`src/rtl/ps2_keymatrix_pkg.sv`:
```
// Shared types and constants for the PS/2 Set-2 to Spectrum key matrix decoder.
package ps2_keymatrix_pkg;

  localparam int unsigned ROWS_DEF = 8;
  localparam int unsigned COLS_DEF = 5;

  localparam logic [7:0] SC_EXT    = 8'hE0;
  localparam logic [7:0] SC_BRK    = 8'hF0;
  localparam logic [7:0] SC_PAUSE  = 8'hE1;
  localparam logic [7:0] SC_BAT    = 8'hAA;
  localparam logic [7:0] SC_ACK    = 8'hFA;
  localparam logic [7:0] SC_ECHO   = 8'hEE;
  localparam logic [7:0] SC_RESEND = 8'hFE;

  localparam logic [2:0] ST_IDLE    = 3'd0;
  localparam logic [2:0] ST_EXT     = 3'd1;
  localparam logic [2:0] ST_BRK     = 3'd2;
  localparam logic [2:0] ST_EXT_BRK = 3'd3;
  localparam logic [2:0] ST_SKIP    = 3'd4;

  typedef enum logic [2:0] {
    StIdle   = ST_IDLE,
    StExt    = ST_EXT,
    StBrk    = ST_BRK,
    StExtBrk = ST_EXT_BRK,
    StSkip   = ST_SKIP
  } fsm_state_e;

  typedef struct packed {
    logic       valid;
    logic [2:0] row;
    logic [2:0] col;
    logic       combo;
  } key_pos_t;

  // Held-bit slot for each combo key, derived from the digit it drives.
  function automatic logic [2:0] combo_idx(input logic [2:0] row, input logic [2:0] col);
    logic [2:0] idx;
    if (row == 3'd3) begin
      idx = 3'd1;
    end else begin
      case (col)
        3'd4:    idx = 3'd2;
        3'd3:    idx = 3'd3;
        3'd2:    idx = 3'd4;
        default: idx = 3'd0;
      endcase
    end
    return idx;
  endfunction

endpackage

```
`src/rtl/ps2_keymatrix_if.sv`:
```
// Received-byte stream from the PS/2 core (valid/ready).
interface ps2_keymatrix_if;
  logic [7:0] scan_data;
  logic       scan_valid;
  logic       scan_ready;

  modport master (output scan_data, output scan_valid, input scan_ready);
  modport slave (input scan_data, input scan_valid, output scan_ready);
endinterface

```
`src/rtl/ps2_keymap.sv`:
```
// Combinational Set-2 scancode to Spectrum matrix position lookup.
module ps2_keymap
  import ps2_keymatrix_pkg::*;
(
  input  logic       ext_i,
  input  logic [7:0] code_i,
  output key_pos_t   pos_o
);

  // rc is {row, col} written as two octal digits.
  function automatic key_pos_t kp(input logic [5:0] rc, input logic combo);
    key_pos_t p;
    p.valid = 1'b1;
    p.row   = rc[5:3];
    p.col   = rc[2:0];
    p.combo = combo;
    return p;
  endfunction

  always_comb begin
    pos_o = '0;
    if (ext_i) begin
      case (code_i)
        8'h6B:   pos_o = kp(6'o34, 1'b1);
        8'h72:   pos_o = kp(6'o44, 1'b1);
        8'h75:   pos_o = kp(6'o43, 1'b1);
        8'h74:   pos_o = kp(6'o42, 1'b1);
        default: pos_o = '0;
      endcase
    end else begin
      case (code_i)
        8'h12, 8'h59: pos_o = kp(6'o00, 1'b0);
        8'h1A: pos_o = kp(6'o01, 1'b0);
        8'h22: pos_o = kp(6'o02, 1'b0);
        8'h21: pos_o = kp(6'o03, 1'b0);
        8'h2A: pos_o = kp(6'o04, 1'b0);
        8'h1C: pos_o = kp(6'o10, 1'b0);
        8'h1B: pos_o = kp(6'o11, 1'b0);
        8'h23: pos_o = kp(6'o12, 1'b0);
        8'h2B: pos_o = kp(6'o13, 1'b0);
        8'h34: pos_o = kp(6'o14, 1'b0);
        8'h15: pos_o = kp(6'o20, 1'b0);
        8'h1D: pos_o = kp(6'o21, 1'b0);
        8'h24: pos_o = kp(6'o22, 1'b0);
        8'h2D: pos_o = kp(6'o23, 1'b0);
        8'h2C: pos_o = kp(6'o24, 1'b0);
        8'h16: pos_o = kp(6'o30, 1'b0);
        8'h1E: pos_o = kp(6'o31, 1'b0);
        8'h26: pos_o = kp(6'o32, 1'b0);
        8'h25: pos_o = kp(6'o33, 1'b0);
        8'h2E: pos_o = kp(6'o34, 1'b0);
        8'h45: pos_o = kp(6'o40, 1'b0);
        8'h46: pos_o = kp(6'o41, 1'b0);
        8'h3E: pos_o = kp(6'o42, 1'b0);
        8'h3D: pos_o = kp(6'o43, 1'b0);
        8'h36: pos_o = kp(6'o44, 1'b0);
        8'h4D: pos_o = kp(6'o50, 1'b0);
        8'h44: pos_o = kp(6'o51, 1'b0);
        8'h43: pos_o = kp(6'o52, 1'b0);
        8'h3C: pos_o = kp(6'o53, 1'b0);
        8'h35: pos_o = kp(6'o54, 1'b0);
        8'h5A: pos_o = kp(6'o60, 1'b0);
        8'h4B: pos_o = kp(6'o61, 1'b0);
        8'h42: pos_o = kp(6'o62, 1'b0);
        8'h3B: pos_o = kp(6'o63, 1'b0);
        8'h33: pos_o = kp(6'o64, 1'b0);
        8'h29: pos_o = kp(6'o70, 1'b0);
        8'h14: pos_o = kp(6'o71, 1'b0);
        8'h3A: pos_o = kp(6'o72, 1'b0);
        8'h31: pos_o = kp(6'o73, 1'b0);
        8'h32: pos_o = kp(6'o74, 1'b0);
        8'h66: pos_o = kp(6'o40, 1'b1);
        default: pos_o = '0;
      endcase
    end
  end

endmodule

```
`src/rtl/ps2_keymatrix.sv`:
```
// PS/2 Set-2 make/break decoder driving an 8x5 Spectrum key matrix read via A15..A8.
// Optional Ctrl+Alt+Del reset request enabled by PS2_KEYMATRIX_RESET_KEY_EN.
module ps2_keymatrix
  import ps2_keymatrix_pkg::*;
#(
  parameter int unsigned ROWS    = ROWS_DEF,
  parameter int unsigned COLS    = COLS_DEF,
  parameter int unsigned E1_SKIP = 7,
  parameter int unsigned VCAPS_W = 3
) (
  input  logic             clk_clk,
  input  logic             reset_reset,
  ps2_keymatrix_if.slave   scan,
  input  logic [ROWS-1:0]  row_sel_n,
  output logic [COLS-1:0]  col_n,
  output logic             key_event,
  output logic             overflow_clr
`ifdef PS2_KEYMATRIX_RESET_KEY_EN
  ,
  output logic             cpu_reset_req
`endif
);

  localparam int unsigned SKIP_W = $clog2(E1_SKIP + 1);

  fsm_state_e                state_q, state_d;
  logic [SKIP_W-1:0]         skip_q, skip_d;
  logic [ROWS-1:0][COLS-1:0] matrix_q, matrix_d, pressed;
  logic [VCAPS_W-1:0]        vcaps_q, vcaps_d;
  logic [4:0]                held_q, held_d;
  logic [COLS-1:0]           col_q, col_or;
  logic                      ready_q, event_q, event_d, clr_q;
  logic                      accept, ext, brk, do_key, clr;
  logic [7:0]                code;
  logic [2:0]                cidx;
  key_pos_t                  pos;

  assign accept          = scan.scan_valid & ready_q;
  assign code            = scan.scan_data;
  assign scan.scan_ready = ready_q;
  assign col_n           = col_q;
  assign key_event       = event_q;
  assign overflow_clr    = clr_q;
  assign cidx            = combo_idx(pos.row, pos.col);

  ps2_keymap u_keymap (
    .ext_i  (ext),
    .code_i (code),
    .pos_o  (pos)
  );

  always_comb begin
    state_d = state_q;
    skip_d  = skip_q;
    ext     = 1'b0;
    brk     = 1'b0;
    do_key  = 1'b0;
    clr     = 1'b0;
    if (accept) begin
      unique case (state_q)
        StIdle: begin
          if (code == SC_EXT) begin
            state_d = StExt;
          end else if (code == SC_BRK) begin
            state_d = StBrk;
          end else if (code == SC_PAUSE) begin
            state_d = StSkip;
            skip_d  = SKIP_W'(E1_SKIP);
          end else if (code == 8'h00 || code == 8'hFF) begin
            clr = 1'b1;
          end else if (!(code inside {SC_BAT, SC_ECHO, SC_ACK, SC_RESEND})) begin
            do_key = 1'b1;
          end
        end
        StExt: begin
          ext = 1'b1;
          if (code == SC_BRK) begin
            state_d = StExtBrk;
          end else begin
            state_d = StIdle;
            // E0 12 / E0 59 are the fake shifts wrapped around extended keys.
            do_key  = !(code inside {8'h12, 8'h59});
          end
        end
        StBrk: begin
          state_d = StIdle;
          brk     = 1'b1;
          do_key  = 1'b1;
        end
        StExtBrk: begin
          state_d = StIdle;
          ext     = 1'b1;
          brk     = 1'b1;
          do_key  = 1'b1;
        end
        StSkip: begin
          skip_d = skip_q - 1'b1;
          if (skip_q <= SKIP_W'(1)) state_d = StIdle;
        end
        default: state_d = StIdle;
      endcase
    end
  end

  always_comb begin
    matrix_d = matrix_q;
    vcaps_d  = vcaps_q;
    held_d   = held_q;
    event_d  = 1'b0;
    if (clr) begin
      matrix_d = '0;
      vcaps_d  = '0;
      held_d   = '0;
    end else if (do_key && pos.valid) begin
      event_d                    = 1'b1;
      matrix_d[pos.row][pos.col] = ~brk;
      if (pos.combo) begin
        if (brk) begin
          if (vcaps_q != '0) vcaps_d = vcaps_q - 1'b1;
          held_d[cidx] = 1'b0;
        end else if (!held_q[cidx]) begin
          held_d[cidx] = 1'b1;
          if (vcaps_q != {VCAPS_W{1'b1}}) vcaps_d = vcaps_q + 1'b1;
        end
      end
    end
  end

  always_comb begin
    pressed       = matrix_q;
    pressed[0][0] = matrix_q[0][0] | (vcaps_q != '0);
    col_or        = '0;
    for (int r = 0; r < ROWS; r++) begin
      if (!row_sel_n[r]) col_or = col_or | pressed[r];
    end
  end

  always_ff @(posedge clk_clk) begin
    if (reset_reset) begin
      state_q  <= StIdle;
      skip_q   <= '0;
      matrix_q <= '0;
      vcaps_q  <= '0;
      held_q   <= '0;
      col_q    <= '1;
      ready_q  <= 1'b0;
      event_q  <= 1'b0;
      clr_q    <= 1'b0;
    end else begin
      state_q  <= state_d;
      skip_q   <= skip_d;
      matrix_q <= matrix_d;
      vcaps_q  <= vcaps_d;
      held_q   <= held_d;
      col_q    <= ~col_or;
      ready_q  <= 1'b1;
      event_q  <= event_d;
      clr_q    <= clr;
    end
  end

`ifdef PS2_KEYMATRIX_RESET_KEY_EN
  logic ctrl_q, alt_q, del_q, armed_q, rst_req_q;
  logic ctrl_d, alt_d, del_d, armed_d, rst_req_d, cad_hit;

  always_comb begin
    ctrl_d    = ctrl_q;
    alt_d     = alt_q;
    del_d     = del_q;
    armed_d   = armed_q;
    rst_req_d = 1'b0;
    cad_hit   = 1'b0;
    if (do_key) begin
      if (!ext && code == 8'h14) begin
        ctrl_d  = ~brk;
        cad_hit = 1'b1;
      end
      if (!ext && code == 8'h11) begin
        alt_d   = ~brk;
        cad_hit = 1'b1;
      end
      if (ext && code == 8'h71) begin
        del_d   = ~brk;
        cad_hit = 1'b1;
        if (brk) armed_d = 1'b1;
      end
      if (cad_hit && !brk && ctrl_d && alt_d && del_d && armed_q) begin
        rst_req_d = 1'b1;
        armed_d   = 1'b0;
      end
    end
  end

  always_ff @(posedge clk_clk) begin
    if (reset_reset) begin
      ctrl_q    <= 1'b0;
      alt_q     <= 1'b0;
      del_q     <= 1'b0;
      armed_q   <= 1'b1;
      rst_req_q <= 1'b0;
    end else begin
      ctrl_q    <= ctrl_d;
      alt_q     <= alt_d;
      del_q     <= del_d;
      armed_q   <= armed_d;
      rst_req_q <= rst_req_d;
    end
  end

  assign cpu_reset_req = rst_req_q;
`endif

endmodule

```
`src/flat_wrapper.sv`:
```
// flat-port wrapper written by rule: the top's interface ports become plain ports
module ps2_keymatrix_flat import ps2_keymatrix_pkg::*;
#(
  parameter int unsigned ROWS    = ROWS_DEF,
  parameter int unsigned COLS    = COLS_DEF,
  parameter int unsigned E1_SKIP = 7,
  parameter int unsigned VCAPS_W = 3
)
  (clk_clk, reset_reset, row_sel_n, col_n, key_event, overflow_clr, scan_scan_data, scan_scan_valid, scan_scan_ready);
  ps2_keymatrix_if scan_i ();
  input  logic clk_clk;
  input  logic reset_reset;
  input  logic [ROWS-1:0] row_sel_n;
  output logic [COLS-1:0] col_n;
  output logic key_event;
  output logic overflow_clr;
  input wire logic [$bits(scan_i.scan_data)-1:0] scan_scan_data;
  input wire logic [$bits(scan_i.scan_valid)-1:0] scan_scan_valid;
  output wire logic [$bits(scan_i.scan_ready)-1:0] scan_scan_ready;
  assign scan_i.scan_data = scan_scan_data;
  assign scan_i.scan_valid = scan_scan_valid;
  assign scan_scan_ready = scan_i.scan_ready;
  ps2_keymatrix #(.ROWS(ROWS), .COLS(COLS), .E1_SKIP(E1_SKIP), .VCAPS_W(VCAPS_W)) u_core (.clk_clk(clk_clk), .reset_reset(reset_reset), .scan(scan_i), .row_sel_n(row_sel_n), .col_n(col_n), .key_event(key_event), .overflow_clr(overflow_clr));
endmodule
```
`config.mk`:
```
export PLATFORM = asap7
export DESIGN_NAME = ps2_keymatrix_flat
export DESIGN_NICKNAME = d
export VERILOG_FILES = /design/src/rtl/ps2_keymatrix_pkg.sv /design/src/rtl/ps2_keymatrix_if.sv /design/src/rtl/ps2_keymap.sv /design/src/rtl/ps2_keymatrix.sv /design/src/flat_wrapper.sv
export SDC_FILE = /design/constraint.sdc
export NUM_CORES = 1
export LEC_CHECK = 0
export BUFFER_PORTS_ARGS = -buffer_cell BUFx2_ASAP7_75t_R
export CAP_MARGIN = 20
export CORE_MARGIN = 3
export CORE_UTILIZATION = 54
export CORNER = TC
export CTS_CLUSTER_SIZE = 25
export DETAILED_ROUTE_END_ITERATION = 10
export PLACE_DENSITY = 0.83
export SLEW_MARGIN = 10
export SYNTH_ARGS = -nofsm -noshare
export SYNTH_HDL_FRONTEND = slang
export SYNTH_SLANG_ARGS = --single-unit
```
`constraint.sdc`:
```
# times in ps, capacitances in fF
create_clock -name clk_clk -period 350 [get_ports clk_clk]
set_input_delay 0 -clock clk_clk [delete_from_list [all_inputs] [get_ports clk_clk]]
set_output_delay 0 -clock clk_clk [all_outputs]
set_load 5 [all_outputs]
```
==> results of run 1 <==
[layout make-up]
| type | instances | area, µm² | area share |
|---|---|---|---|
| clock buffer | 14 | 1.59 | 0.0210 |
| clock inverter | 2 | 0.146 | 0.00192 |
| inverter | 40 | 1.78 | 0.0235 |
| multi-input combinational | 390 | 42.4 | 0.559 |
| sequential | 62 | 18.1 | 0.238 |
| tap | 78 | 2.27 | 0.0300 |
| timing repair buffer | 107 | 9.55 | 0.126 |
[cell usage after synthesis (all sizes together), types with 14 or more instances]
library cell and count:
BUF 41, NAND2 103, OAI22 16, OR4 16, AND3 27, INV 40
NOR2 16, OA21 24, OR3 14, AO21 16, AND4 22, DFFHQN 62
AND2 24, OA211 47
[routing by layer]
layer  GRT usage  up-vias  wire, µm
M1             -     2061         -
M5        0.0135        0        26
M2         0.124     2786       486
M7             0        -         0
M6             0        0         0
M3         0.131      319       773
M4        0.0166       27       135
[through the flow]
| stage | cells | utilization | area [µm²] | setup TNS (ps) | worst slack (ps) |
|---|---|---|---|---|---|
| after floorplan | 533 | - | 65.1 | -270 | -17.0 |
| after global placement | 653 | 0.629 | 71.5 | -227 | -11.4 |
| after detailed placement | 653 | 0.629 | 71.5 | -401 | -13.9 |
| after CTS | 687 | 0.658 | 74.9 | -331 | -13.8 |
| after global routing | 693 | 0.667 | 75.8 | -1102 | -30.2 |
| final | 693 | 0.667 | 75.8 | -656 | -20.3 |
[cells by family after synthesis]
| logic type | Yosys count | share of synthesized area |
|---|---|---|
| simple gates | 246 | 0.357 |
| xor+xnor | 5 | 0.0126 |
| compound gates | 139 | 0.266 |
| flops | 62 | 0.285 |
| buf+inv | 81 | 0.0791 |
[worst max-delay path by stage]
stage / startpoint / endpoint / depth (start not counted)
2_1_floorplan: u_core.state_q[0] / u_core.held_q[3] / 9
3_3_place_gp: u_core.state_q[2] / u_core.matrix_q[32] / 10
3_5_place_dp: u_core.state_q[2] / u_core.held_q[4] / 10
4_1_cts: u_core.state_q[2] / u_core.held_q[4] / 10
5_1_grt: u_core.state_q[2] / u_core.held_q[3] / 9
6_report: u_core.state_q[2] / u_core.held_q[4] / 11
[flip-flops by register name (all words and copies together), names as in the netlist]
signal	count
u_core.col_n	5
u_core.scan.scan_ready	1
u_core.key_event	1
u_core.skip_q	3
u_core.vcaps_q	3
u_core.matrix_q	40
u_core.state_q	3
u_core.held_q	5
u_core.overflow_clr	1
[power by group through the flow]
stage          logic [mW]  clock network (mW)  registers (mW)
2_1_floorplan      0.0544                   0           0.218
3_3_place_gp       0.0734                   0           0.218
3_5_place_dp       0.0742                   0           0.218
4_1_cts            0.0767               0.159           0.210
5_1_grt            0.0825               0.166           0.210
6_report           0.0795               0.159           0.210
[worst register-to-register path, stage delays in order, from the launching register on]
cell,delay (ps)
DFFHQNx1,56
INVx1,14
OR4x1,52
BUFx3,34
AND3x1,20
OA21x2,17
OR3x1,33
BUFx6f,24
NAND2x2,17
AND4x1,40
AO32x1,28
OA21x2,22
[timing repair]
item | 4_1_cts | 5_1_grt
cloned | 0 | 1
setup buffers | 1 | 5
hold endpoints to repair | 13 | 0
resized for setup | 4 | 8
pin swaps | 4 | 15
hold buffers | 17 | 0
endpoints found under the setup margin | 45 | 47
==> results_dict.tcl, run 1 <==
set metrics [dict create \
    status "complete, but fails checks" \
    violations "setup timing" \
    routedWlPerCell_um 2.05 \
    fin_crit_sh 1.06 \
    rsz0062_at_grt "yes" \
    drive_gt1_frac 0.444 \
    path_max_fanout 6 \
    die_y_um 16.8 \
    cell_internal_pwr_mw 0.326 \
    synth_top_area_cell "DFFHQNx1" \
    drv_slew 0 \
    finalPower_mw 0.448 \
    synth_ff_type "DFFHQNx1" \
    core-area_um2 114 \
    path_buf_inv 3 \
    ys_ff_latch 62 \
    power_frac_seq 0.468 \
    crit_path_start_kind "register" \
    gr-usage-all-layers 0.0596 \
    worstReg2RegStart "u_core.state_q[2]" \
    grt_pass1_vias 4755 \
    area_growth_pct 19.6 \
    io_buffers 26 \
    ir_drop_mv 4.15 \
    vias 5193 \
    grt_pass1_wl_um 2280 \
    row_count 39 \
    synth.net_count 552 \
    final_cell_mix "NAND2x1 (78), DFFHQNx1 (62), BUFx3 (50), OA211x2 (47), BUFx2 (45)" \
    dieArea_um2 283 \
    layout.nets 629 \
    switching_share 0.271 \
    finalHoldViolations 0 \
    max_stage_delay_ps 56 \
    path_class "reg2reg" \
    gp_congestion 0.572 \
    routed_wl_um 1420 \
    p_clk_frac 0.354 \
    ant_nets 0 \
    synthDominantCellAreaShare 0.285 \
    ios 27 \
    synth_cell_types 35 \
    holdPathEnd "u_core.col_n[1]" \
    crit_arrival_ps 420 \
    slew_headroom 0.747 \
    finalClockSkew_ps 4.10 \
    cts_inserted_buffers 9 \
    reg2reg_depth 11 \
    fillers 544 \
    min_from "row_sel_n[4]" \
    h-tree-depth 3 \
    start_util 0.558 \
    avgSynthCellArea_um2 0.119 \
    root_buffer "BUFx4" \
    drc 0 \
    layout.cells.most_common "NAND2x1" \
    power_density_nw_per_um2 5910 \
    crit_chain "INVx1, OR4x1, BUFx3, AND3x1, OA21x2, OR3x1, BUFx6f, NAND2x2, AND4x1, AO32x1, OA21x2" \
    drt_iter0_markers 144 \
    setup_viol 46 \
    tightest_slew_ps 81.0 \
    yosys-top-cells-area "DFFHQNx1 (29%), NAND2x1 (14%), OA211x2 (8.6%), OA21x2 (3.9%), AND3x1 (3.7%)" \
    clockBufferDepth 2 \
    r2r_slack_ps -20 \
    leakagePower_nw 75.4 \
    synth-async-reset-ratio 0 \
    path_clk_slew_ps 21 \
    die_w_um 16.8 \
    setup_ws_ps -20.3 \
    hold_slack_ps 3.68 \
    syn-cell-area_um2 63.4 \
    seq_area_frac_synth 0.285 \
    cpMostUsedCell "OA21x2" \
    viasPerCell 7.49 \
    detail_route.first_pass.iterations 4 \
    cts_sinks 62 \
    synthCells 533 \
    cap_violations 0 \
    hold_class "in2reg" \
    dp_hpwl_um 1090 \
    cp-end-kind "register" \
    hold_depth 5 \
    slowest_stage "DFFHQNx1" \
    timing.fmax_mhz 2700 \
    crit_family "simple AND/OR/NAND/NOR gates" \
    antennaDiodeCount 0 \
    ys_warn_count 1 \
    period_needed_ps 370 \
    overflow 0 \
    comb_power_share 0.177 \
    grt_start_max_net_pins 41 \
    r2r-end "u_core.held_q[4]" \
    clock_latency_ps 62 \
    cts_tree "done" \
    critical_path_required_ps 400 \
    power_switching_mw 0.122 \
]
(Power assumes the default switching activity.)
==> run 2, diff against run 1 <==
SETUP_SLACK_MARGIN = 50.0   (was unset)
==> results_dict.tcl, run 2 (same netlist as run 1, synthesis figures left out) <==
set metrics [dict create \
    crit_arrival_ps 419 \
    hold_slack_ps 3.73 \
    post-place-ws_ps -19.3 \
    worstReg2RegStart "u_core.state_q[2]" \
    setup_ws_ps -19.4 \
    holdPathEnd "u_core.overflow_clr" \
    cts_sinks 62 \
    grt-busiest-layer "M3" \
    root_buffer "BUFx4" \
    drv_slew 0 \
    routedWlPerCell_um 2.07 \
    cell_internal_pwr_mw 0.323 \
    cap_violations 0 \
    antennaDiodeCount 0 \
    grt_start_max_net_pins 37 \
    h-tree-depth 3 \
    drive_gt1_frac 0.467 \
    detail_route.first_pass.iterations 4 \
    hold_depth 4 \
    comb_power_share 0.181 \
    cp-end-kind "register" \
    leakagePower_nw 77.8 \
    tightest_slew_ps 89.1 \
    ios 27 \
    gp_congestion 0.543 \
    clockBufferDepth 2 \
    utilization 0.678 \
    period_needed_ps 369 \
    dieArea_um2 283 \
    final_cell_mix "NAND2x1 (71), DFFHQNx1 (62), BUFx3 (53), OA211x2 (47), BUFx2 (45)" \
    area_growth_pct 21.6 \
    critical_path_required_ps 400 \
    path_class "reg2reg" \
    grtUsagem4 0.0139 \
    status "complete, but fails checks" \
    cts_inserted_buffers 9 \
    reg2reg_depth 11 \
    core-area_um2 114 \
    top_register "u_core.matrix_q" \
    setup_viol 47 \
    power_frac_seq 0.470 \
    rsz0062_at_grt "yes" \
    io_buffers 26 \
    path_max_fanout 5 \
    r2r_slack_ps -19 \
    cts_tree "done" \
    ir_drop_mv 5.02 \
    violations "setup timing" \
    routed_wl_um 1450 \
    viasPerCell 7.41 \
    row_count 39 \
    grt_pass1_wl_um 2310 \
    largest_reg_flops 40 \
    clock_latency_ps 62 \
    finalClockSkew_ps 4.52 \
    die_w_um 16.8 \
    ant_nets 0 \
    min_from "scan_scan_valid" \
    gr-usage-m3 0.131 \
    p_clk_frac 0.349 \
    timing.fmax_mhz 2710 \
    overflow 0 \
    layout.nets 635 \
    grt_pass1_vias 4808 \
    drt_iter0_markers 181 \
    slew_headroom 0.722 \
    power_density_nw_per_um2 5790 \
    r2r-end "u_core.vcaps_q[1]" \
    crit_path_start_kind "register" \
    switching_share 0.276 \
    fin_crit_sh 1.06 \
    grtUsagem2 0.128 \
    drc 0 \
    finalSetupTns_ps -456 \
    finalHoldViolations 0 \
    layout.cells.most_common "NAND2x1" \
    die_y_um 16.8 \
    start_util 0.558 \
    power_switching_mw 0.123 \
    path_clk_slew_ps 22 \
    dp_hpwl_um 1080 \
    vias 5178 \
    gr-usage-all-layers 0.0597 \
    hold_class "in2reg" \
    finalPower_mw 0.446 \
]
[run 2: worst max path at each step]
stage | startpoint | endpoint | depth (start not counted)
after floorplan | u_core.state_q[0] | u_core.held_q[3] | 9
after global placement | u_core.state_q[2] | u_core.held_q[4] | 11
after detailed placement | u_core.state_q[2] | u_core.held_q[3] | 11
after CTS | u_core.state_q[2] | u_core.matrix_q[2] | 12
after global routing | u_core.state_q[2] | u_core.vcaps_q[1] | 11
final | u_core.state_q[2] | u_core.vcaps_q[1] | 11
[run 2: worst max-delay path, cell delays in order, from the launching register on]
cell	delay (ps)
DFFHQNx1	57
INVx1	14
OR4x1	48
BUFx3	26
BUFx3	17
NAND2x1	10
AO221x1	35
OA211x2	40
AO32x1	32
AO21x1	26
AND4x1	32
AO21x2	17
[run 2: timing repair]
item | 4_1_cts | 5_1_grt
pin swaps | 30 | 19
resized for setup | 10 | 14
hold buffers | 18 | 0
endpoints found under the hold margin | 12 | 0
cloned | 1 | 1
setup buffers | 4 | 6
endpoints found under the setup margin | 48 | 48
[run 2: per-stage QoR]
stage	cell area, µm²	cells
after floorplan	65.6	533
after global placement	71.9	653
after detailed placement	71.9	653
after CTS	75.7	692
after global routing	77.1	699
final	77.1	699
[run 2: per-layer routing]
metal | up-vias | wire length [µm]
M1 | 2073 | -
M2 | 2814 | 519
M3 | 263 | 788
M4 | 28 | 112
M5 | 0 | 29
M6 | 0 | 0
M7 | - | 0
[run 2: layout make-up]
| cell class | count | area, µm² |
|---|---|---|
| clock buffers | 14 | 1.55 |
| clock inverters | 2 | 0.146 |
| fillers | 560 | 36.6 |
| inverters | 40 | 1.78 |
| multi-input cells | 390 | 43.1 |
| flip-flops and latches | 62 | 18.1 |
| well taps | 78 | 2.27 |
| repair buffers | 113 | 10.2 |
[run 2: power groups by stage]
| stage | sequential (mW) | combinational, mW | clock, mW |
|---|---|---|---|
| floorplan | 0.218 | 0.0547 | 0 |
| finish | 0.210 | 0.0810 | 0.156 |
| global placement | 0.219 | 0.0732 | 0 |
| detailed placement | 0.219 | 0.0742 | 0 |
| CTS | 0.210 | 0.0772 | 0.155 |
| global route | 0.210 | 0.0842 | 0.163 |
==> run 3, diff against run 2 <==
ABC_AREA = 1   (was unset)
PLACE_DENSITY = 0.82   (was 0.83)
==> results_dict.tcl, run 3 <==
set metrics [dict create \
    status "completed" \
    crit_arrival_ps 397 \
    h-tree-depth 3 \
    layout.cells.most_common "AOI21x1" \
    crit_path_start_kind "register" \
    cts_sinks 62 \
    hold_class "in2reg" \
    dieArea_um2 306 \
    io_buffers 26 \
    path_buf_inv 4 \
    synth-async-reset-ratio 0 \
    period_needed_ps 349 \
    cpMostUsedCell "AOI21x1" \
    vias 5710 \
    largest_reg_flops 40 \
    ir_drop_mv 2.71 \
    slew_headroom 0.714 \
    setup_ws_ps 1.31 \
    ant_nets 0 \
    cp-end-kind "register" \
    routedWlPerCell_um 1.98 \
    route.layer.m2.wl_um 583 \
    ys_top_cells_by_count "INVx1 (79), AOI21x1 (72), NOR2x1 (68), NAND2x1 (63), DFFHQNx1 (62)" \
    tightest_slew_ps 91.6 \
    detail_route.first_pass.iterations 3 \
    top_register "u_core.matrix_q" \
    ys_ff_latch 62 \
    maxUsedRoutingLayer "M5" \
    overflow 0 \
    row_count 41 \
    max_stage_delay_ps 59 \
    leakagePower_nw 83.8 \
    core-area_um2 127 \
    viasPerCell 7.07 \
    slowest_stage "DFFHQNx1" \
    drt_iter0_markers 111 \
    ys_warn_count 1 \
    area_growth_pct 18.1 \
    grt_pass1_vias 5316 \
    finalPower_mw 0.489 \
    finalHoldViolations 0 \
    crit_family "compound AO/OA/AOI/OAI gates" \
    path_max_fanout 4 \
    critical_path_required_ps 398 \
    start_util 0.563 \
    antennaDiodeCount 0 \
    crit_chain "INVx2, NOR2x2, AOI21x1, BUFx3, AND2x4, AOI21x1, OAI21x1, NAND2x2, AOI21x1, AOI21x1, INVx1, OAI21x1, BUFx3, OAI21x1, AOI21x1" \
    setup_viol 0 \
    syn-cell-area_um2 71.3 \
    yosys-top-cells-area "DFFHQNx1 (25%), AOI21x1 (12%), OAI21x1 (8.8%), NOR2x1 (8.3%), NAND2x1 (7.7%)" \
    timing.fmax_mhz 2870 \
    grt_pass1_wl_um 2560 \
    path_class "reg2reg" \
    drive_gt1_frac 0.289 \
    root_buffer "BUFx4" \
    synthDominantCellAreaShare 0.253 \
    ios 27 \
    synth_cell_types 34 \
    utilization 0.665 \
    power_density_nw_per_um2 5810 \
    avgSynthCellArea_um2 0.115 \
    cts_inserted_buffers 9 \
    final_cell_mix "AOI21x1 (72), NOR2x1 (65), INVx1 (64), DFFHQNx1 (62), NAND2x1 (60)" \
    path_clk_slew_ps 20 \
    gp_congestion 0.550 \
    fin_crit_sh 0.996 \
    post-place-ws_ps 1.71 \
    finalClockSkew_ps 4.06 \
    drc 0 \
    rsz0062_at_grt "yes" \
    layout.nets 741 \
    synthCells 622 \
    synth_top_area_cell "DFFHQNx1" \
    routed_wl_um 1600 \
    wl_m4_um 160 \
    wl_m3_um 800 \
    drv_slew 0 \
    clock_latency_ps 63 \
    seq_area_frac_synth 0.253 \
    synth_ff_type "DFFHQNx1" \
    synth_most_common_cell "INVx1" \
    cap_violations 0 \
    dp_hpwl_um 1280 \
    synth.net_count 641 \
    cts_tree "done" \
    die_w_um 17.5 \
    die_y_um 17.5 \
    clockBufferDepth 2 \
    gr-usage-all-layers 0.0635 \
    grt_start_max_net_pins 29 \
]
run 3: timing repair:
action,in CTS,in global routing
gates cloned,1,0
resized for setup,19,8
pin swaps,30,7
setup buffers,13,3
endpoints found under the setup margin,48,49
hold buffers,21,0
endpoints found under the hold margin,10,0
run 3: power breakdown:
group          leakage [nW]  internal (mW)  switching [mW]
sequential             13.5          0.209        0.000429
combinational          67.4         0.0304          0.0577
clock                  2.86          0.115          0.0767
run 3: layout make-up:
class                      instances  area [µm²]
fill                             630        42.5
inverter                          91        4.53
clock inverter                     1      0.0729
timing repair buffer             117        10.3
tap                               82        2.39
clock buffer                      14        2.06
multi-input combinational        441        46.8
sequential                        62        18.1
run 3: metrics by stage:
| step | hold WS, ps | instances | setup TNS, ps | cell area (µm²) |
|---|---|---|---|---|
| floorplan | 18.0 | 622 | -377 | 71.7 |
| global placement | 21.2 | 755 | 0 | 78.1 |
| detailed placement | 23.0 | 755 | 0 | 78.1 |
| CTS | 1.74 | 805 | 0 | 83.6 |
| global route | 0.956 | 808 | -77.6 | 84.2 |
| finish | 2.96 | 808 | 0 | 84.2 |
run 3: final timing paths:
kind,startpoint,to,slack (ps),depth (start not counted)
setup / recovery,u_core.state_q[2],u_core.vcaps_q[1],1,15
hold / removal,reset_reset,u_core.skip_q[0],3,5
setup reg to reg,u_core.state_q[2],u_core.vcaps_q[1],1,15
hold reg to reg,u_core.skip_q[1],u_core.skip_q[1],57,1
run 3: kinds of logic after synthesis:
family                    count (synthesis)  share of synthesized area
and+or+nand+nor                         247                      0.335
AOI/OAI and AO/OA                       189                      0.299
buffers and inverters                   119                      0.101
DFF                                      62                      0.253
xor gates and xnor gates                  5                     0.0112
run 3: per-layer routing:
layer / track usage / vias up
M4: 0.0145 / 45
M7: 0 / -
M1: - / 2268
M3: 0.130 / 339
M5: 0.0200 / 0
M2: 0.142 / 3058
M6: 0 / 0
run 3: tightest hold or removal path, cell delays in order:
cell and delay, ps:
BUFx2 13, BUFx2 16, BUFx2 18, BUFx2 22, AOI21x1 9
